Note: the PDK is modified. The flow below ran on IHP SG13G2 with a modified .lib file, in which the cells' delays, pin capacitances and power were randomly rescaled. The results are therefore not those of the original IHP SG13G2. The other PDK files (.lef, .gds, wire RC) are unchanged.

$ cat config.mk
export PLATFORM = ihp-sg13g2
export DESIGN_NAME = enemy_y_tracker_flat
export DESIGN_NICKNAME = d
export VERILOG_FILES = /design/src/rtl/enemy_pkg.sv /design/src/rtl/enemy_y_tracker_if.sv /design/src/rtl/enemy_y_channel.sv /design/src/rtl/enemy_y_tracker.sv /design/src/flat_wrapper.sv
export SDC_FILE = /design/constraint.sdc
export NUM_CORES = 1
export LEC_CHECK = 0
export BUFFER_PORTS_ARGS = -buffer_cell sg13g2_buf_2
export CORE_MARGIN = 17
export CORE_UTILIZATION = 57
export DETAILED_ROUTE_END_ITERATION = 10
export GPL_ROUTABILITY_DRIVEN = 0
export LIB_FILES = /design/modified/sg13g2_stdcell_typ_1p20V_25C.lib
export PLACE_DENSITY = 0.78
export SLEW_MARGIN = 30
export SYNTH_ARGS = -nofsm -noshare
export SYNTH_HDL_FRONTEND = slang
export SYNTH_SLANG_ARGS = --single-unit
$ cat constraint.sdc
create_clock -name clk -period 4.17 [get_ports clk]
set_input_delay 0.834 -clock clk [delete_from_list [all_inputs] [get_ports clk]]
set_output_delay 0.834 -clock clk [all_outputs]
set_load 0.005 [all_outputs]
$ cat src/rtl/enemy_pkg.sv
// Shared types and helpers for the enemy vertical-position engine.
package enemy_pkg;

  typedef enum logic {
    ST_IDLE = 1'b0,
    ST_FLY  = 1'b1
  } ch_state_e;

  localparam logic [1:0] RATE_SEL_SLOW  = 2'b00;
  localparam logic [1:0] RATE_SEL_MID   = 2'b01;
  localparam logic [1:0] RATE_SEL_QUICK = 2'b10;
  localparam logic [1:0] RATE_SEL_FAST  = 2'b11;

  // Bits needed to hold a count of 0..n simultaneous events.
  function automatic int unsigned popcnt_width(input int unsigned n);
    return $clog2(n + 1);
  endfunction

endpackage

$ cat src/rtl/enemy_y_tracker_if.sv
// Control/status bundle between the spawn/collision logic and the tracker.
interface enemy_y_tracker_if #(
  parameter int unsigned N_CH  = 10,
  parameter int unsigned Y_W   = 8,
  parameter int unsigned ESC_W = 8
);
  logic                  move_en;
  logic [1:0]            flying_rate;
  logic [N_CH-1:0]       spawn;
  logic [N_CH-1:0]       destroy;
  logic [N_CH*Y_W-1:0]   y_flat;
  logic [N_CH-1:0]       active;
  logic [N_CH-1:0]       touch_edge;
  logic [ESC_W-1:0]      escape_cnt;

  modport master (
    output move_en, flying_rate, spawn, destroy,
    input  y_flat, active, touch_edge, escape_cnt
  );

  modport slave (
    input  move_en, flying_rate, spawn, destroy,
    output y_flat, active, touch_edge, escape_cnt
  );
endinterface

$ cat src/rtl/enemy_y_channel.sv
// One enemy channel: IDLE/FLY state, y coordinate and edge-touch pulse.
module enemy_y_channel
  import enemy_pkg::*;
#(
  parameter int unsigned Y_W   = 8,
  parameter int unsigned Y_MAX = 120
) (
  input  logic           clk,
  input  logic           reset_n,
  input  logic           tick,
  input  logic           spawn,
  input  logic           destroy,
  output logic [Y_W-1:0] y,
  output logic           active,
  output logic           touch_edge,
  output logic           touch_c
);

  localparam logic [Y_W-1:0] Y_LAST = Y_W'(Y_MAX - 1);
  localparam logic [Y_W-1:0] Y_EDGE = Y_W'(Y_MAX);

  ch_state_e      state_q, state_d;
  logic [Y_W-1:0] y_d;
  logic           touch_d;
  logic           active_d;

  // State, coordinate and status registers.
  always_ff @(posedge clk) begin
    if (!reset_n) begin
      state_q    <= ST_IDLE;
      y          <= '0;
      active     <= 1'b0;
      touch_edge <= 1'b0;
    end else begin
      state_q    <= state_d;
      y          <= y_d;
      active     <= active_d;
      touch_edge <= touch_d;
    end
  end

  // Next state: destroy beats an edge-reaching tick, which beats a plain step.
  always_comb begin
    state_d = state_q;
    y_d     = y;
    touch_d = 1'b0;
    case (state_q)
      ST_IDLE: begin
        if (spawn) begin
          state_d = ST_FLY;
          y_d     = '0;
        end
      end
      ST_FLY: begin
        if (destroy) begin
          state_d = ST_IDLE;
          y_d     = '0;
        end else if (tick) begin
          if (y == Y_LAST) begin
            state_d = ST_IDLE;
            y_d     = Y_EDGE;
            touch_d = 1'b1;
          end else begin
            y_d = y + Y_W'(1);
          end
        end
      end
    endcase
    active_d = (state_d == ST_FLY);
  end

  assign touch_c = touch_d;

endmodule

$ cat src/rtl/enemy_y_tracker.sv
// Shared move-tick divider, N_CH enemy channels and saturating escape counter.
module enemy_y_tracker
  import enemy_pkg::*;
#(
  parameter int unsigned N_CH  = 10,
  parameter int unsigned Y_W   = 8,
  parameter int unsigned Y_MAX = 120,
  parameter int unsigned CNT_W = 24,
  parameter int unsigned RATE0 = 12499999,
  parameter int unsigned RATE1 = 6499999,
  parameter int unsigned RATE2 = 3999999,
  parameter int unsigned RATE3 = 1999999,
  parameter int unsigned ESC_W = 8
) (
  input  logic               clk,
  input  logic               reset_n,
  enemy_y_tracker_if.slave   bus
);

  localparam int unsigned PC_W  = popcnt_width(N_CH);
  localparam int unsigned SUM_W = ((ESC_W > PC_W) ? ESC_W : PC_W) + 1;
  localparam logic [SUM_W-1:0] ESC_SAT = SUM_W'({ESC_W{1'b1}});

  logic [CNT_W-1:0]      div_q;
  logic [CNT_W-1:0]      reload_c;
  logic                  tick_c;
  logic [N_CH-1:0]       touch_c;
  logic [PC_W-1:0]       pop_c;
  logic [SUM_W-1:0]      esc_sum_c;
  logic [ESC_W-1:0]      esc_d;
  logic [ESC_W-1:0]      esc_q;
  logic [N_CH*Y_W-1:0]   y_flat_q;
  logic [N_CH-1:0]       active_q;
  logic [N_CH-1:0]       touch_q;

  // Reload value for the currently selected speed.
  always_comb begin
    reload_c = CNT_W'(RATE0);
    case (bus.flying_rate)
      RATE_SEL_SLOW:  reload_c = CNT_W'(RATE0);
      RATE_SEL_MID:   reload_c = CNT_W'(RATE1);
      RATE_SEL_QUICK: reload_c = CNT_W'(RATE2);
      RATE_SEL_FAST:  reload_c = CNT_W'(RATE3);
    endcase
  end

  // Down-counter; rate is only re-sampled at reload so a live countdown is kept.
  always_ff @(posedge clk) begin
    if (!reset_n) begin
      div_q <= reload_c;
    end else if (bus.move_en) begin
      div_q <= (div_q == '0) ? reload_c : div_q - CNT_W'(1);
    end
  end

  assign tick_c = bus.move_en && (div_q == '0);

  for (genvar i = 0; i < N_CH; i++) begin : g_ch
    enemy_y_channel #(
      .Y_W   (Y_W),
      .Y_MAX (Y_MAX)
    ) u_ch (
      .clk        (clk),
      .reset_n    (reset_n),
      .tick       (tick_c),
      .spawn      (bus.spawn[i]),
      .destroy    (bus.destroy[i]),
      .y          (y_flat_q[i*Y_W +: Y_W]),
      .active     (active_q[i]),
      .touch_edge (touch_q[i]),
      .touch_c    (touch_c[i])
    );
  end

  // Count of channels touching the edge on this edge.
  always_comb begin
    pop_c = '0;
    for (int i = 0; i < N_CH; i++) begin
      pop_c = pop_c + PC_W'(touch_c[i]);
    end
  end

  // Saturating accumulation of escapes.
  always_comb begin
    esc_sum_c = SUM_W'(esc_q) + SUM_W'(pop_c);
    esc_d     = (esc_sum_c > ESC_SAT) ? {ESC_W{1'b1}} : esc_sum_c[ESC_W-1:0];
  end

  // Escape counter register.
  always_ff @(posedge clk) begin
    if (!reset_n) begin
      esc_q <= '0;
    end else begin
      esc_q <= esc_d;
    end
  end

  assign bus.y_flat     = y_flat_q;
  assign bus.active     = active_q;
  assign bus.touch_edge = touch_q;
  assign bus.escape_cnt = esc_q;

endmodule

$ cat src/flat_wrapper.sv
// flat-port wrapper written by rule: the top's interface ports become plain ports
module enemy_y_tracker_flat import enemy_pkg::*;
#(
  parameter int unsigned N_CH  = 10,
  parameter int unsigned Y_W   = 8,
  parameter int unsigned Y_MAX = 120,
  parameter int unsigned CNT_W = 24,
  parameter int unsigned RATE0 = 12499999,
  parameter int unsigned RATE1 = 6499999,
  parameter int unsigned RATE2 = 3999999,
  parameter int unsigned RATE3 = 1999999,
  parameter int unsigned ESC_W = 8
)
  (clk, reset_n, bus_move_en, bus_flying_rate, bus_spawn, bus_destroy, bus_y_flat, bus_active, bus_touch_edge, bus_escape_cnt);
  enemy_y_tracker_if #(.N_CH(N_CH), .Y_W(Y_W), .ESC_W(ESC_W)) bus_i ();
  input  logic clk;
  input  logic reset_n;
  input wire logic [$bits(bus_i.move_en)-1:0] bus_move_en;
  input wire logic [$bits(bus_i.flying_rate)-1:0] bus_flying_rate;
  input wire logic [$bits(bus_i.spawn)-1:0] bus_spawn;
  input wire logic [$bits(bus_i.destroy)-1:0] bus_destroy;
  output wire logic [$bits(bus_i.y_flat)-1:0] bus_y_flat;
  output wire logic [$bits(bus_i.active)-1:0] bus_active;
  output wire logic [$bits(bus_i.touch_edge)-1:0] bus_touch_edge;
  output wire logic [$bits(bus_i.escape_cnt)-1:0] bus_escape_cnt;
  assign bus_i.move_en = bus_move_en;
  assign bus_i.flying_rate = bus_flying_rate;
  assign bus_i.spawn = bus_spawn;
  assign bus_i.destroy = bus_destroy;
  assign bus_y_flat = bus_i.y_flat;
  assign bus_active = bus_i.active;
  assign bus_touch_edge = bus_i.touch_edge;
  assign bus_escape_cnt = bus_i.escape_cnt;
  enemy_y_tracker #(.N_CH(N_CH), .Y_W(Y_W), .Y_MAX(Y_MAX), .CNT_W(CNT_W), .RATE0(RATE0), .RATE1(RATE1), .RATE2(RATE2), .RATE3(RATE3), .ESC_W(ESC_W)) u_core (.clk(clk), .reset_n(reset_n), .bus(bus_i));
endmodule
$ cat ihp-sg13g2_excerpts/config.mk
# From ihp-sg13g2/config.mk (excerpt)
# A value set with ?= is a default, which the design's own settings replace.
export DONT_USE_CELLS += \
sg13g2_lgcp_1 \
sg13g2_sighold \
sg13g2_slgcp_1 \
sg13g2_dfrbp_2
export CORE_MARGIN ?= 17.5
export PLACE_DENSITY ?= 0.65
export MIN_ROUTING_LAYER    ?= Metal2
export MAX_ROUTING_LAYER    ?= Metal5
$ cat ihp-sg13g2_excerpts/tech.lef
# From ihp-sg13g2/lef/sg13g2_tech.lef (excerpt)
LAYER Metal2
  TYPE ROUTING ;
  DIRECTION VERTICAL ;
  PITCH 0.48 ;
  WIDTH 0.20 ;
END Metal2
LAYER Metal3
  TYPE ROUTING ;
  DIRECTION HORIZONTAL ;
  PITCH 0.42 ;
  WIDTH 0.20 ;
END Metal3
LAYER Metal4
  TYPE ROUTING ;
  DIRECTION VERTICAL ;
  PITCH 0.48 ;
  WIDTH 0.20 ;
END Metal4
LAYER Metal5
  TYPE ROUTING ;
  DIRECTION HORIZONTAL ;
  PITCH 0.42 ;
  WIDTH 0.20 ;
END Metal5
# From ihp-sg13g2/lef/sg13g2_stdcell.lef (excerpt)
SITE CoreSite
  CLASS CORE ;
  SIZE 0.48 BY 3.78 ;
END CoreSite
$ cat ihp-sg13g2_excerpts/setRC.tcl
# From ihp-sg13g2/setRC.tcl (excerpt)
# Resistance in kohm and capacitance in pF, per um of wire. Final timing uses extracted values instead.
set_layer_rc -layer Metal2 -resistance 2.53519E-03 -capacitance 1.69121E-04
set_layer_rc -layer Metal3 -resistance 1.54329E-03 -capacitance 1.82832E-04
set_layer_rc -layer Metal4 -resistance 6.31424E-04 -capacitance 1.66454E-04
set_layer_rc -layer Metal5 -resistance 6.84051E-04 -capacitance 8.57431E-05
set_wire_rc -signal -resistance 2.07259E-03 -capacitance 1.73072E-04
set_wire_rc -clock -resistance 2.48603E-03 -capacitance 1.44812E-04
$ cat ihp-sg13g2_excerpts/modified/cells.lib
/* modified .lib: these are not the original PDK's values */
/* Excerpt of the modified library that the flow read. It holds, for a selection of cell families,
   the type with the most instances after synthesis of the first run. Some cells of the worst setup
   path after layout of the first run are included. Some of that path's arcs have their delay table,
   with only the index points near the path's slews and loads. Where several tables fit an arc's
   edges, the slowest sets its delay; tables that set no delay on this path are left out. Further
   tables are examples, with their first few index points only. Everything else is left out. */
/* /design/modified/sg13g2_stdcell_typ_1p20V_25C.lib (modified) */
library (sg13g2_stdcell_typ_1p20V_25C) {
  delay_model : table_lookup;
  capacitive_load_unit (1,pf);
  leakage_power_unit : "1pW";
  time_unit : "1ns";
  voltage_unit : "1V";
  input_threshold_pct_fall : 50;
  input_threshold_pct_rise : 50;
  nom_voltage : 1.2;
  output_threshold_pct_fall : 50;
  output_threshold_pct_rise : 50;
  slew_lower_threshold_pct_fall : 20;
  slew_lower_threshold_pct_rise : 20;
  slew_upper_threshold_pct_fall : 80;
  slew_upper_threshold_pct_rise : 80;
  power_lut_template (POWER_7x7ds1) {
    variable_1 : input_transition_time;
    variable_2 : total_output_net_capacitance;
  }
  lu_table_template (TIMING_DELAY_7x7ds1) {
    variable_1 : input_net_transition;
    variable_2 : total_output_net_capacitance;
  }
  power_lut_template (passive_POWER_7x1ds1) {
    variable_1 : input_transition_time;
  }
  cell (sg13g2_a21oi_1) {
    area : 9.072;
    cell_leakage_power : 190.032;
    pin (Y) {
      direction : "output";
      function : "!((A1*A2)+B1)";
    }
    pin (A1) {
      direction : "input";
      capacitance : 0.0030742;
      rise_capacitance : 0.00304564;
      fall_capacitance : 0.00310276;
    }
    pin (A2) {
      direction : "input";
      capacitance : 0.00311048;
      rise_capacitance : 0.00315774;
      fall_capacitance : 0.00306322;
    }
    pin (B1) {
      direction : "input";
      capacitance : 0.00293586;
      rise_capacitance : 0.00300778;
      fall_capacitance : 0.00286395;
    }
  }
  cell (sg13g2_a221oi_1) {
    area : 14.5152;
    pin (Y) {
      direction : "output";
      function : "!((A1*A2)+(B1*B2)+C1)";
      timing () {
        related_pin : "A1";
        timing_sense : negative_unate;
        timing_type : combinational;
        when : "(A2 * B1 * !B2 * !C1)";
        cell_rise (TIMING_DELAY_7x7ds1) {
          index_1 ("0.0186, 0.0966");
          index_2 ("0.001, 0.0234, 0.039");
          values ( \
            "0.0672777, 0.193631, 0.2803", \
            "0.0851363, 0.212814, 0.299699" \
          );
        }
      }
    }
    pin (A1) {
      direction : "input";
      capacitance : 0.00302588;
      rise_capacitance : 0.00300008;
      fall_capacitance : 0.00305169;
    }
    pin (A2) {
      direction : "input";
      capacitance : 0.00306252;
      rise_capacitance : 0.00311178;
      fall_capacitance : 0.00301327;
    }
    pin (B1) {
      direction : "input";
      capacitance : 0.00298302;
      rise_capacitance : 0.00297453;
      fall_capacitance : 0.00299151;
    }
    pin (B2) {
      direction : "input";
      capacitance : 0.003081;
      rise_capacitance : 0.00314695;
      fall_capacitance : 0.00301506;
    }
    pin (C1) {
      direction : "input";
      capacitance : 0.00291302;
      rise_capacitance : 0.00299204;
      fall_capacitance : 0.002834;
    }
  }
  cell (sg13g2_and2_1) {
    area : 9.072;
    cell_leakage_power : 187.15;
    pin (X) {
      direction : "output";
      function : "(A*B)";
    }
    pin (A) {
      direction : "input";
      capacitance : 0.00277139;
      rise_capacitance : 0.00277336;
      fall_capacitance : 0.00276941;
    }
    pin (B) {
      direction : "input";
      capacitance : 0.00276437;
      rise_capacitance : 0.00282256;
      fall_capacitance : 0.00270619;
    }
  }
  cell (sg13g2_and2_2) {
    area : 10.8864;
    pin (X) {
      direction : "output";
      function : "(A*B)";
      timing () {
        related_pin : "B";
        timing_sense : positive_unate;
        timing_type : combinational;
        cell_rise (TIMING_DELAY_7x7ds1) {
          index_1 ("0.0186, 0.0966");
          index_2 ("0.001, 0.0468, 0.078");
          values ( \
            "0.0656501, 0.124806, 0.158267", \
            "0.0911894, 0.150881, 0.184384" \
          );
        }
      }
    }
    pin (A) {
      direction : "input";
      capacitance : 0.00276712;
      rise_capacitance : 0.00277148;
      fall_capacitance : 0.00276275;
    }
    pin (B) {
      direction : "input";
      capacitance : 0.00278301;
      rise_capacitance : 0.00284644;
      fall_capacitance : 0.00271958;
    }
  }
  cell (sg13g2_buf_1) {
    area : 7.2576;
    cell_leakage_power : 184.229;
    pin (X) {
      direction : "output";
      function : "A";
    }
    pin (A) {
      direction : "input";
      capacitance : 0.00276134;
      rise_capacitance : 0.00279713;
      fall_capacitance : 0.00272554;
    }
  }
  cell (sg13g2_buf_2) {
    area : 9.072;
    pin (X) {
      direction : "output";
      function : "A";
      timing () {
        related_pin : "A";
        timing_sense : positive_unate;
        timing_type : combinational;
        cell_fall (TIMING_DELAY_7x7ds1) {
          index_1 ("0.0186, 0.0966");
          index_2 ("0.001, 0.0468, 0.078");
          values ( \
            "0.0451753, 0.0907003, 0.116702", \
            "0.0720232, 0.11851, 0.144575" \
          );
        }
      }
    }
    pin (A) {
      direction : "input";
      capacitance : 0.0031955;
      rise_capacitance : 0.00324886;
      fall_capacitance : 0.00314213;
    }
  }
  cell (sg13g2_dfrbpq_1) {
    area : 48.9888;
    cell_leakage_power : 627.935;
    pin (Q) {
      direction : "output";
      function : "IQ";
      timing () {
        related_pin : "CLK";
        timing_sense : non_unate;
        timing_type : rising_edge;
        cell_rise (TIMING_DELAY_7x7ds1) {
          index_1 ("0.0186, 0.0966, 0.174");
          index_2 ("0.001, 0.0234");
          values ( \
            "0.110982, 0.157305", \
            "0.137657, 0.184388", \
            "0.155882, 0.202527" \
          );
        }
      }
    }
    pin (CLK) {
      direction : "input";
      capacitance : 0.00398834;
      rise_capacitance : 0.00427586;
      fall_capacitance : 0.00365289;
      internal_power () {
        rise_power (passive_POWER_7x1ds1) {
          index_1 ("0.0186, 0.0966, 0.174");
          values ( \
            "0.0104945, 0.0101275, 0.0101526" \
          );
        }
      }
    }
    pin (D) {
      direction : "input";
      capacitance : 0.00204425;
      rise_capacitance : 0.00202972;
      fall_capacitance : 0.0020588;
    }
    pin (RESET_B) {
      direction : "input";
      capacitance : 0.00732479;
      rise_capacitance : 0.00733909;
      fall_capacitance : 0.00731287;
    }
    ff (IQ,IQN) {
      clear : "RESET_B'";
      clocked_on : "CLK";
      next_state : "D";
    }
  }
  cell (sg13g2_inv_1) {
    area : 5.4432;
    cell_leakage_power : 108.366;
    pin (Y) {
      direction : "output";
      function : "!(A)";
      timing () {
        related_pin : "A";
        timing_sense : negative_unate;
        timing_type : combinational;
        cell_rise (TIMING_DELAY_7x7ds1) {
          index_1 ("0.0186, 0.0966");
          index_2 ("0.001, 0.0234");
          values ( \
            "0.0183026, 0.0755582", \
            "0.0354517, 0.113367" \
          );
        }
      }
    }
    pin (A) {
      direction : "input";
      capacitance : 0.0028101;
      rise_capacitance : 0.00286082;
      fall_capacitance : 0.0027594;
    }
  }
  cell (sg13g2_mux2_1) {
    area : 18.144;
    cell_leakage_power : 534.556;
    pin (X) {
      direction : "output";
      function : "(!S*A0)+(S*A1)";
      timing () {
        related_pin : "S";
        timing_sense : negative_unate;
        timing_type : combinational;
        when : "(A0 * !A1)";
        cell_rise (TIMING_DELAY_7x7ds1) {
          index_1 ("0.0186, 0.0966");
          index_2 ("0.001, 0.0234");
          values ( \
            "0.0624035, 0.0997942", \
            "0.080386, 0.117833" \
          );
        }
      }
    }
    pin (A0) {
      direction : "input";
      capacitance : 0.00311422;
      rise_capacitance : 0.00316177;
      fall_capacitance : 0.00306665;
    }
    pin (A1) {
      direction : "input";
      capacitance : 0.00323076;
      rise_capacitance : 0.00327813;
      fall_capacitance : 0.0031834;
    }
    pin (S) {
      direction : "input";
      capacitance : 0.00565635;
      rise_capacitance : 0.00570818;
      fall_capacitance : 0.00560451;
    }
  }
  cell (sg13g2_nand2_1) {
    area : 7.2576;
    cell_leakage_power : 199.052;
    pin (Y) {
      direction : "output";
      function : "!(A*B)";
    }
    pin (A) {
      direction : "input";
      capacitance : 0.00406916;
      rise_capacitance : 0.00412797;
      fall_capacitance : 0.00401035;
    }
    pin (B) {
      direction : "input";
      capacitance : 0.00419915;
      rise_capacitance : 0.0043654;
      fall_capacitance : 0.00403288;
    }
  }
  cell (sg13g2_nand2b_2) {
    area : 14.5152;
    pin (Y) {
      direction : "output";
      function : "!(!A_N*B)";
      timing () {
        related_pin : "A_N";
        timing_sense : positive_unate;
        timing_type : combinational;
        cell_fall (TIMING_DELAY_7x7ds1) {
          index_1 ("0.0186, 0.0966");
          index_2 ("0.001, 0.0468, 0.078");
          values ( \
            "0.0513703, 0.114822, 0.155534", \
            "0.0746561, 0.138245, 0.179009" \
          );
        }
      }
    }
    pin (A_N) {
      direction : "input";
      capacitance : 0.00310155;
      rise_capacitance : 0.00314725;
      fall_capacitance : 0.00305586;
    }
    pin (B) {
      direction : "input";
      capacitance : 0.00791808;
      rise_capacitance : 0.00804882;
      fall_capacitance : 0.00778735;
    }
  }
  cell (sg13g2_nor2_1) {
    area : 7.2576;
    cell_leakage_power : 121.068;
    pin (Y) {
      direction : "output";
      function : "!(A+B)";
      internal_power () {
        related_pin : "B";
        rise_power (POWER_7x7ds1) {
          index_1 ("0.0186, 0.0966");
          index_2 ("0.001, 0.0234");
          values ( \
            "0.00163174, 0.00193694", \
            "0.00157081, 0.00175191" \
          );
        }
      }
    }
    pin (A) {
      direction : "input";
      capacitance : 0.00380085;
      rise_capacitance : 0.00376523;
      fall_capacitance : 0.00383647;
    }
    pin (B) {
      direction : "input";
      capacitance : 0.00364882;
      rise_capacitance : 0.00374096;
      fall_capacitance : 0.00355668;
    }
  }
  cell (sg13g2_nor2b_1) {
    area : 9.072;
    pin (Y) {
      direction : "output";
      function : "!(A+!B_N)";
      timing () {
        related_pin : "A";
        timing_sense : negative_unate;
        timing_type : combinational;
        cell_fall (TIMING_DELAY_7x7ds1) {
          index_1 ("0.0966, 0.174, 0.3294");
          index_2 ("0.001, 0.0234");
          values ( \
            "0.0344634, 0.0958304", \
            "0.043585, 0.12332", \
            "0.0550074, 0.164439" \
          );
        }
      }
    }
    pin (A) {
      direction : "input";
      capacitance : 0.00365435;
      rise_capacitance : 0.00374673;
      fall_capacitance : 0.00356198;
    }
    pin (B_N) {
      direction : "input";
      capacitance : 0.00283241;
      rise_capacitance : 0.00287016;
      fall_capacitance : 0.00279467;
    }
  }
  cell (sg13g2_o21ai_1) {
    area : 9.072;
    cell_leakage_power : 221.62;
    pin (Y) {
      direction : "output";
      function : "!((A1+A2)*B1)";
      timing () {
        related_pin : "A2";
        timing_sense : negative_unate;
        timing_type : combinational;
        cell_fall (TIMING_DELAY_7x7ds1) {
          index_1 ("0.0966, 0.174");
          index_2 ("0.001, 0.0234, 0.039");
          values ( \
            "0.0325341, 0.0877453, 0.121554", \
            "0.0391411, 0.102779, 0.13819" \
          );
        }
      }
      internal_power () {
        related_pin : "B1";
        rise_power (POWER_7x7ds1) {
          index_1 ("0.0186, 0.0966");
          index_2 ("0.001, 0.0234");
          values ( \
            "0.0012946, 0.00168719", \
            "0.00117737, 0.00150676" \
          );
        }
      }
    }
    pin (A1) {
      direction : "input";
      capacitance : 0.00330412;
      rise_capacitance : 0.0033949;
      fall_capacitance : 0.00321334;
    }
    pin (A2) {
      direction : "input";
      capacitance : 0.00327379;
      rise_capacitance : 0.00345699;
      fall_capacitance : 0.00309059;
    }
    pin (B1) {
      direction : "input";
      capacitance : 0.00314544;
      rise_capacitance : 0.00323363;
      fall_capacitance : 0.00305725;
    }
  }
  cell (sg13g2_or2_1) {
    area : 9.072;
    cell_leakage_power : 197.619;
    pin (X) {
      direction : "output";
      function : "(A+B)";
      timing () {
        related_pin : "A";
        timing_sense : positive_unate;
        timing_type : combinational;
        cell_rise (TIMING_DELAY_7x7ds1) {
          index_1 ("0.0186, 0.0966, 0.174");
          index_2 ("0.001, 0.0234");
          values ( \
            "0.030438, 0.0660641", \
            "0.0505064, 0.0864151", \
            "0.0634484, 0.0998266" \
          );
        }
      }
    }
    pin (A) {
      direction : "input";
      capacitance : 0.00343156;
      rise_capacitance : 0.00341843;
      fall_capacitance : 0.00344468;
    }
    pin (B) {
      direction : "input";
      capacitance : 0.003193;
      rise_capacitance : 0.00326505;
      fall_capacitance : 0.00312093;
    }
  }
  cell (sg13g2_tiehi) {
    area : 7.2576;
    cell_leakage_power : 110.906;
    pin (L_HI) {
      direction : "output";
      function : "1";
    }
  }
  cell (sg13g2_xnor2_1) {
    area : 14.5152;
    cell_leakage_power : 327.209;
    pin (Y) {
      direction : "output";
      function : "!(A^B)";
      timing () {
        related_pin : "B";
        timing_sense : non_unate;
        timing_type : combinational;
        cell_rise (TIMING_DELAY_7x7ds1) {
          index_1 ("0.0966, 0.174, 0.3294, 0.6408");
          index_2 ("0.001, 0.0234, 0.039");
          values ( \
            "0.0731759, 0.209736, 0.29734", \
            "0.0903915, 0.242982, 0.331526", \
            "0.113692, 0.301183, 0.3979", \
            "0.145338, 0.390393, 0.508574" \
          );
        }
      }
    }
    pin (A) {
      direction : "input";
      capacitance : 0.00747698;
      rise_capacitance : 0.00752112;
      fall_capacitance : 0.00743284;
    }
    pin (B) {
      direction : "input";
      capacitance : 0.00676745;
      rise_capacitance : 0.00679578;
      fall_capacitance : 0.00673912;
    }
  }
}
The following results are with the modified .lib, not the original.
Use of the excerpt's cells after synthesis of the first run
instances and area
  cell type         number  area of all instances (sq um)
  nor2_1            144     1,045.1
  dfrbpq_1          132     6,466.5
  o21ai_1           76      689.5
  nand2_1           76      551.6
  a21oi_1           60      544.3
  buf_1             57      413.7
  inv_1             46      250.4
  xnor2_1           42      609.6
  nor2b_1           29      263.1
  and2_1            22      199.6
  or2_1             12      108.9
  a221oi_1          7       101.6
  buf_2             4       36.3
  mux2_1            2       36.3
  nand2b_2          1       14.5
  and2_2            1       10.9
  tiehi             1       7.3
  other types (16)  245     2,735.2
  all cells         957     14,084.3

Slew, load and delay along the final worst setup path of the first run
Loads are pin plus wire capacitance. Wire resistance can move a delay away from a plain table lookup.

start of the path
  path kind = in2reg
  input arrival = 0.8340 ns

arcs
  cell type  timing arc  edge in and out  wire delay to the input (ns)  input slew (ns)  load capacitance (pF)  cell delay (ns)  arrival at the output (ns)
  buf_2      A to X      fall to fall     0.0001                        0.0002           0.0149                 0.0525           0.8866
  nand2b_2   A_N to Y    fall to fall     0.0002                        0.0253           0.0325                 0.0969           0.9836
  nor4_2     A to Y      fall to rise     0.0002                        0.0734           0.0496                 0.3360           1.3198
  xnor2_1    B to Y      rise to rise     0.0012                        0.3659           0.0079                 0.1773           1.4984
  xnor2_1    B to Y      rise to rise     0.0000                        0.1392           0.0087                 0.1328           1.6312
  xnor2_1    B to Y      rise to rise     0.0001                        0.1102           0.0324                 0.2656           1.8970
  xnor2_1    A to Y      rise to rise     0.0006                        0.2798           0.0113                 0.1850           2.0826
  a21o_2     A1 to X     rise to rise     0.0000                        0.1390           0.0292                 0.1179           2.2005
  and2_2     B to X      rise to rise     0.0002                        0.0477           0.0182                 0.0974           2.2981
  xor2_1     A to X      rise to rise     0.0002                        0.0425           0.0096                 0.1304           2.4286
  xnor2_1    B to Y      rise to rise     0.0001                        0.1010           0.0150                 0.1604           2.5891
  o21ai_1    A2 to Y     rise to fall     0.0001                        0.1502           0.0094                 0.0600           2.6492
  a221oi_1   A1 to Y     fall to rise     0.0001                        0.0402           0.0201                 0.1800           2.8293
  nor2b_1    A to Y      rise to fall     0.0002                        0.1925           0.0066                 0.0656           2.8951
  mux2_1     S to X      fall to rise     0.0000                        0.0452           0.0034                 0.0725           2.9676
  and2_1     B to X      rise to rise     0.0000                        0.0181           0.0026                 0.0575           3.0252

at the end point
  data arrival time = 3.0252 ns
  required time = 4.3759 ns
  slack = 1.3508 ns

The following results are with the modified .lib, not the original.
==> results of run 1 <==
## cell usage in the layout, fill, tap and decap left out, types with 33 or more instances in the layout
cell	synthesis	routed
nand2b_1	34	34
xor2_1	39	39
buf_8	1	33
nor2_1	144	144
o21ai_1	76	76
nand3_1	44	44
buf_2	4	132
tiehi	1	132
dfrbpq_1	132	132
a21oi_1	60	60
xnor2_1	42	42
inv_1	46	46
nand2_1	76	76
## worst register-to-register path: stages, from the launching register on
cell and delay, ps:
dfrbpq_1 210, nand4_1 120, nor4_2 340, xnor2_1 180
xnor2_1 130, xnor2_1 270, xnor2_1 190, a21o_2 120
and2_2 100, xor2_1 130, xnor2_1 160, o21ai_1 60
a221oi_1 180, nor2b_1 70, mux2_1 70, and2_1 60
## stage by stage
stage                     power, mW  instances   util
after CTS                      3.12       1240  0.723
after detailed placement       1.79       1187  0.659
final                          3.11       1240  0.723
after floorplan                1.76       1088      -
after global placement         1.79       1187  0.659
after global routing           3.21       1240  0.723
## per-layer routing
metal,vias up,part of all wire
Metal3,192,0.43
Metal1,3735,-
Metal2,3111,0.54
Metal4,6,0.036
Metal5,-,0.00072
## power by group through the flow
stage | clock (mW) | sequential (mW) | combinational [mW]
floorplan | 0 | 1.67 | 0.0856
global placement | 0 | 1.68 | 0.112
detailed placement | 0 | 1.68 | 0.113
CTS | 1.33 | 1.67 | 0.114
global route | 1.40 | 1.67 | 0.131
finish | 1.32 | 1.67 | 0.117
## kinds of logic after synthesis
group           count (synthesis)  synth area share
other cells                     1          0.000515
compound gates                184             0.129
flops                         132             0.459
simple gates                  449             0.274
buf+inv                       108            0.0514
xor+xnor                       81            0.0835
mux                             2           0.00258
## sequential cells by signal, summed over array words and instances, names as in the netlist
signal                       flops
u_core.g_ch.u_ch.touch_edge     10
u_core.g_ch.u_ch.state_q        10
u_core.bus.escape_cnt            8
u_core.g_ch.u_ch.y              80
u_core.div_q                    24
## worst paths after layout
kind                            cells past startpoint                        to
worst max-delay path                               16  u_core.bus.escape_cnt[5]
worst min-delay path                                2          u_core.div_q[15]
worst min register to register                      2          u_core.div_q[15]
worst max register to register                     15  u_core.bus.escape_cnt[5]
## final cells by class
| class | instances | area, µm² | area share |
|---|---|---|---|
| sequential | 132 | 6470 | 0.369 |
| clock buffer | 53 | 1560 | 0.0891 |
| tie | 132 | 958 | 0.0546 |
| timing repair buffer | 161 | 1410 | 0.0803 |
| inverter | 46 | 250 | 0.0143 |
| multi-input combinational | 716 | 6890 | 0.393 |
==> results.toml, run 1 <==
[cts]
cts_buffers = 49
clock-sinks = 132
insertion_delay_ps = 290
cts_tree = "built"
postCtsHoldBufs = 0
clockBufferDepth = 3
clkSlewWorstSetupHoldPaths_ps = 20
cts_setup_buffers = 0
h-tree-depth = 5
cts_root_buffer = "buf_8"
ctsResizeCount = 0

[timing]
whs_ps = 192
tightest_slew_ps = 366
slew_headroom = 0.854
maxSlewViolCount = 0
fin_ws_ps = 1350
final.min_clock_period_ps = 2820
clock_skew_ps = 7.40
drv_fanout = 1
rsz0062_at_grt = "no"
max_freq_mhz = 355
finalSetupViolCount = 0
hold_viol = 0
finalCritPeriodShare = 0.676
tns_ps = 0

[critical_path]
crit_fanout = 8
path_class = "in2reg"
cpMaxStageDelayCell = "nor4_2"
cp_common_cell = "xnor2_1"
r2r_start = "u_core.g_ch[9].u_ch.y[0]"
required_ps = 4380
endpoint_kind = "register"
cp_data_arrival_time_ps = 3030
startpoint = "bus_destroy[9]"
crit_chain = "buf_2 > nand2b_2 > nor4_2 > xnor2_1 > xnor2_1 > xnor2_1 > xnor2_1 > a21o_2 > and2_2 > xor2_1 > xnor2_1 > o21ai_1 > a221oi_1 > nor2b_1 > mux2_1 > and2_1"
critPathTopFamily = "XOR/XNOR gates"
critPathBufInv = 1
r2r_slack_ps = 1710
start_kind = "input pin"
max_stage_delay_ps = 340

[grt]
antenna_found_initial = 0
grt.busiest_layer = "Metal2"
use_metal3 = 0.156
grt_pass1_vias = 7036
grt_util_metal4 = 0.00158
overflow = 0
grt_pass1_wl_um = 43900
metal2_usage = 0.260
track_usage = 0.101
grt_start_max_net_pins = 17

[synth]
synth_warnings = 1
syn_area_um2 = 14100
synth.most_common_cell = "nor2_1"
synthTopCellsByArea = "dfrbpq_1 (46%), nor2_1 (7.4%), o21ai_1 (4.9%), xnor2_1 (4.3%), xor2_1 (4.0%)"
synth_flop_cell = "dfrbpq_1"
synth_top_area_share = 0.459
syn_avg_cell_area_um2 = 14.7
synth.distinct_cells = 33
netlist_instances = 957
yosysSeqAreaShare = 0.459
yosys-top-cells-count = "nor2_1 (144), dfrbpq_1 (132), nand2_1 (76), o21ai_1 (76), a21oi_1 (60)"
synth_top_cell_by_area = "dfrbpq_1"
ys_seq_elements = 132

[finish]
drive_gt1_frac = 0.155
synthToLayoutAreaGrowth_pct = 24.5
nFillCells = 1164
nets = 1263
fin_area_um2 = 17500
insertedDiodeCount = 0

[floorplanning]
io_pins = 133
rows = 41
initial_core_util = 0.581
dieWidth_um = 191
die_y_um = 191
core_um2 = 24300
dieArea_um2 = 36600
nWellTaps = 0

[routing]
viasPerCell = 5.68
wl_metal2_um = 14800
drc = 0
routedWlPerCell_um = 22.2
wirelength_um = 27600
first_pass_iters = 5
drtIter0Drc = 473
metal4WireLength_um = 980
vias = 7044
ant_nets = 0
wl_metal3_um = 11800

[power_and_ir_drop]
p_comb_frac = 0.038
ir_drop_uv = 2390
p_switching_mw = 0.674
netSwitchingFraction = 0.217
clockPowerShare = 0.425
p_leak_nw = 918
internal_power_mw = 2.43
p_seq_frac = 0.538
power_density_nw_per_um2 = 177

[place]
preCtsSetupSlack_ps = 1090
dp_hpwl_um = 21100
dpl_cell_area_um2 = 16000
numPortBuffers = 132

[job]
maxCapViolCount = 0

[status]
status = "finished with violations"
violations = "fanout limit"

[worst_hold_path]
hold_path.class = "reg2reg"
hold_start = "u_core.div_q[15]"
(Power assumes the default switching activity.)
==> inputs of run 2 (changes only) <==
--- a/config.mk
+++ b/config.mk
@@ -7,11 +7,11 @@
 export LEC_CHECK = 0
 export BUFFER_PORTS_ARGS = -buffer_cell sg13g2_buf_2
 export CORE_MARGIN = 17
-export CORE_UTILIZATION = 57
+export CORE_UTILIZATION = 52
 export DETAILED_ROUTE_END_ITERATION = 10
 export GPL_ROUTABILITY_DRIVEN = 0
 export LIB_FILES = /design/modified/sg13g2_stdcell_typ_1p20V_25C.lib
-export PLACE_DENSITY = 0.78
+export PLACE_DENSITY = 0.75
 export SLEW_MARGIN = 30
 export SYNTH_ARGS = -nofsm -noshare
 export SYNTH_HDL_FRONTEND = slang
==> constraint.sdc (replaced) <==
create_clock -name clk -period 2.5 [get_ports clk]
set_input_delay 0.5 -clock clk [delete_from_list [all_inputs] [get_ports clk]]
set_output_delay 0.5 -clock clk [all_outputs]
set_load 0.005 [all_outputs]
The following results are with the modified .lib, not the original.
==> results.toml, run 2 (synthesis gave the netlist of run 1 again) <==
[timing]
rsz0062_at_grt = "no"
slew_headroom = 0.827
tns_ps = 0
final.min_clock_period_ps = 2120
hold_viol = 0
max_freq_mhz = 471
drv_fanout = 1
finalSetupViolCount = 0
maxSlewViolCount = 0
finalCritPeriodShare = 0.849
tightest_slew_ps = 435
clock_skew_ps = 17.6

[power_and_ir_drop]
p_comb_frac = 0.037
p_seq_frac = 0.537
internal_power_mw = 4.06
clockPowerShare = 0.426
power.total_mw = 5.18
power_density_nw_per_um2 = 294
p_switching_mw = 1.13
p_leak_nw = 1190
ir_drop_uv = 8450
netSwitchingFraction = 0.217

[critical_path]
required_ps = 2700
r2r_start = "u_core.g_ch[7].u_ch.y[0]"
crit_fanout = 5
start_kind = "input pin"
path_class = "in2reg"
cp_data_arrival_time_ps = 2320
startpoint = "bus_destroy[7]"
endpoint_kind = "register"

[grt]
track_usage = 0.0940
antenna_found_initial = 0
grt_pass1_vias = 6871
grt_pass1_wl_um = 43700
overflow = 0
grt_start_max_net_pins = 17

[finish]
drive_gt1_frac = 0.154
mostFrequentLayoutCell = "nor2_1"
regMostFlops = "u_core.g_ch.u_ch.y"
nets = 1273
fin_area_um2 = 17600
insertedDiodeCount = 0
largest_reg_flops = 80
top_regs = "u_core.g_ch.u_ch.y: 80 flops, u_core.div_q: 24 flops"
mostFrequentLayoutCells = "nor2_1 (144), buf_2 (132), dfrbpq_1 (132), tiehi (132)"
synthToLayoutAreaGrowth_pct = 25.0
nFillCells = 1380

[floorplanning]
dieWidth_um = 199
core_um2 = 26700
rows = 43
nWellTaps = 0
die_y_um = 199
dieArea_um2 = 39400
io_pins = 133
initial_core_util = 0.528

[routing]
drtIter0Drc = 383
routedWlPerCell_um = 22.1
ant_nets = 0
first_pass_iters = 5
wirelength_um = 27600
vias = 6935
drc = 0
viasPerCell = 5.55

[place]
dp_hpwl_um = 21500
numPortBuffers = 132
dpl_cell_area_um2 = 16000

[cts]
clock-sinks = 132
postCtsHoldBufs = 0
clockBufferDepth = 3
cts_tree = "built"
cts_buffers = 49
ctsResizeCount = 0
cts_root_buffer = "buf_8"
cts_setup_buffers = 0
h-tree-depth = 5
insertion_delay_ps = 290
clkSlewWorstSetupHoldPaths_ps = 20

[worst_hold_path]
hold_path.class = "reg2reg"
hold_start = "u_core.div_q[14]"

[job]
maxCapViolCount = 0

[status]
status = "finished with violations"
violations = "fanout limit"
run 2: power groups by stage:
stage | logic (mW) | clock network (mW) | registers, mW
2_1_floorplan | 0.143 | 0 | 2.79
3_3_place_gp | 0.188 | 0 | 2.80
3_5_place_dp | 0.190 | 0 | 2.80
4_1_cts | 0.191 | 2.23 | 2.78
5_1_grt | 0.219 | 2.33 | 2.79
6_report | 0.193 | 2.21 | 2.78
run 2: stage by stage:
step | cells | utilization | hold slack (ps) | worst slack [ps]
CTS | 1250 | 0.660 | 195 | 398
finish | 1250 | 0.660 | 196 | 377
global placement | 1197 | 0.601 | 192 | 146
global route | 1250 | 0.660 | 207 | 220
detailed placement | 1197 | 0.601 | 191 | 103
floorplan | 1088 | - | 175 | 65.8
run 2: routing by layer:
layer   wire (µm)  global-route usage  vias up
Metal1          -                   -     3772
Metal2      15300               0.243     3007
Metal3      11600               0.143      156
Metal4        774            0.000337        0
Metal5          0                   0        -
run 2: worst paths after layout:
check                           cells after the start                       end  slack (ps)
worst max-delay path                               16  u_core.bus.escape_cnt[4]         380
worst min-delay path                                2          u_core.div_q[14]         200
worst max register to register                     15  u_core.bus.escape_cnt[4]         420
worst min register to register                      2          u_core.div_q[14]         200
run 2: layout make-up:
| class | instances | area (µm²) | share of cell area |
|---|---|---|---|
| sequential | 132 | 6470 | 0.367 |
| inverter | 46 | 250 | 0.0142 |
| tie | 132 | 958 | 0.0544 |
| clock buffer | 53 | 1560 | 0.0887 |
| timing repair buffer | 171 | 1480 | 0.0841 |
| multi-input combinational | 716 | 6890 | 0.391 |
run 2: worst max-delay path, cell delays in order:
cell and delay, ps:
buf_2 50, nand2b_1 70, nor4_1 130, buf_1 140, xnor2_1 130, xnor2_1 130, xnor2_1 150, xnor2_1 160
a21o_2 90, and2_2 90, xor2_1 130, xnor2_1 120, o21ai_1 50, a221oi_1 190, xor2_1 150, o21ai_1 30
==> inputs of run 3 (changes only) <==
--- a/config.mk
+++ b/config.mk
@@ -7,11 +7,11 @@
 export LEC_CHECK = 0
 export BUFFER_PORTS_ARGS = -buffer_cell sg13g2_buf_2
 export CORE_MARGIN = 17
-export CORE_UTILIZATION = 52
+export CORE_UTILIZATION = 57
 export DETAILED_ROUTE_END_ITERATION = 10
 export GPL_ROUTABILITY_DRIVEN = 0
 export LIB_FILES = /design/modified/sg13g2_stdcell_typ_1p20V_25C.lib
-export PLACE_DENSITY = 0.75
+export PLACE_DENSITY = 0.78
 export SLEW_MARGIN = 30
 export SYNTH_ARGS = -nofsm -noshare
 export SYNTH_HDL_FRONTEND = slang
==> constraint.sdc (replaced) <==
create_clock -name clk -period 2.1 [get_ports clk]
set_input_delay 0.42 -clock clk [delete_from_list [all_inputs] [get_ports clk]]
set_output_delay 0.42 -clock clk [all_outputs]
set_load 0.005 [all_outputs]
The following results are with the modified .lib, not the original.
==> results.toml, run 3 (synthesis gave the netlist of run 1 again) <==
[status]
status = "finished with violations"
violations = "fanout limit"

[critical_path]
r2r_end = "u_core.bus.escape_cnt[5]"
r2r_slack_ps = 170
start_kind = "register"
cp_data_arrival_time_ps = 2130
crit_fanout = 7
endpoint_kind = "register"
rr_worst_depth = 16
path_class = "reg2reg"
r2r_start = "u_core.g_ch[4].u_ch.y[1]"
required_ps = 2300

[grt]
track_usage = 0.105
grt_start_max_net_pins = 17
overflow = 0
antenna_found_initial = 0
grt_pass1_wl_um = 44900
grt_pass1_vias = 6968

[finish]
synthToLayoutAreaGrowth_pct = 26.7
nFillCells = 1124
nets = 1300
mostFrequentLayoutCells = "nor2_1 (144), buf_2 (138), dfrbpq_1 (132), tiehi (132), o21ai_1 (76)"
mostFrequentLayoutCell = "nor2_1"
top_regs = "u_core.g_ch.u_ch.y: 80 flops, u_core.div_q: 24 flops"
drive_gt1_frac = 0.160
regArea_um2 = 6470
regMostFlops = "u_core.g_ch.u_ch.y"
multi_input_area_um2 = 6910
insertedDiodeCount = 0
largest_reg_flops = 80

[floorplanning]
core_um2 = 24300
dieWidth_um = 191
initial_core_util = 0.581
io_pins = 133
dieArea_um2 = 36600
rows = 41
die_y_um = 191
nWellTaps = 0

[routing]
viasPerCell = 5.67
wirelength_um = 28200
vias = 7240
first_pass_iters = 5
routedWlPerCell_um = 22.1
drc = 0
ant_nets = 0
drtIter0Drc = 452

[timing]
maxSlewViolCount = 0
finalSetupViolCount = 0
finalCritPeriodShare = 0.920
whs_ps = 199
drv_fanout = 1
hold_viol = 0
tightest_slew_ps = 386
final.min_clock_period_ps = 1930
clock_skew_ps = 6.45
slew_headroom = 0.846
max_freq_mhz = 518

[cts]
clock-sinks = 132
clockBufferDepth = 3
insertion_delay_ps = 280
clkSlewWorstSetupHoldPaths_ps = 20
cts_buffers = 49
postCtsHoldBufs = 0
h-tree-depth = 5
cts_root_buffer = "buf_8"
cts_tree = "built"

[worst_hold_path]
holdPathEnd = "u_core.div_q[11]"
hold_start = "u_core.div_q[11]"
hold_path.class = "reg2reg"
min_path_cells = 2

[place]
dp_hpwl_um = 21600
numPortBuffers = 132

[power_and_ir_drop]
p_leak_nw = 903
ir_drop_uv = 5850
power_density_nw_per_um2 = 346
power.total_mw = 6.17

[job]
maxCapViolCount = 0
-- run 3: changes by cell type in the layout (fill, tap and decap cells not counted), sizes merged --
cell | before | now
buf | 224 | 251
-- run 3: area by class of cell --
| class | count | area share |
|---|---|---|
| inverters | 46 | 0.0140 |
| flip-flops and latches | 132 | 0.362 |
| repair buffers | 198 | 0.0954 |
| tie cells | 132 | 0.0537 |
| clock buffers | 53 | 0.0875 |
| multi-input cells | 716 | 0.387 |
-- run 3: power by group --
group          internal (mW)  total [mW]  switching [mW]
Sequential              3.28        3.31          0.0365
Combinational         0.0632       0.233           0.170
Clock                   1.49        2.62            1.13
-- run 3: layer usage --
metal,track usage,routed length [µm]
Metal2,0.278,15700
Metal3,0.155,11600
Metal5,0,5
Metal4,0.000853,946
-- run 3: worst max path at each step --
stage,from,endpoint,slack [ps],cells after the start
after floorplan,bus_destroy[0],u_core.bus.escape_cnt[5],-210,16
after global placement,bus_destroy[7],u_core.bus.escape_cnt[5],-8,17
after detailed placement,bus_destroy[7],u_core.bus.escape_cnt[0],-60,16
after CTS,u_core.g_ch[0].u_ch.y[4],u_core.bus.escape_cnt[1],110,16
after global routing,u_core.g_ch[0].u_ch.y[4],u_core.bus.escape_cnt[6],-8,17
final,u_core.g_ch[4].u_ch.y[1],u_core.bus.escape_cnt[5],170,16
-- run 3: critical path, cell delays in order (launching register included) --
cell and delay, ps:
dfrbpq_1 160, and3_1 160, nand4_1 90, nor3_1 170, nand2_2 120, xnor2_1 170, xnor2_1 170, a21o_2 100
and2_2 80, xor2_1 120, xnor2_1 110, o21ai_1 50, a221oi_1 90, buf_2 80, nor2b_1 30, mux2_1 70
and2_1 60
-- run 3: per-stage QoR --
| stage | instances | TNS [ps] | area, µm² | util | setup WS, ps |
|---|---|---|---|---|---|
| floorplan | 1088 | -889 | 15100 | - | -211 |
| global placement | 1219 | -7.60 | 16200 | 0.669 | -7.60 |
| detailed placement | 1219 | -387 | 16200 | 0.669 | -57.6 |
| CTS | 1272 | 0 | 17800 | 0.734 | 110 |
| global route | 1277 | -12.7 | 17800 | 0.736 | -7.54 |
| finish | 1277 | 0 | 17800 | 0.736 | 169 |
-- run 3: timing repair --
| item | 4_1_cts | 5_1_grt |
|---|---|---|
| resized for setup | 0 | 2 |
| setup buffers | 0 | 5 |
| endpoints found under the setup margin | 0 | 7 |
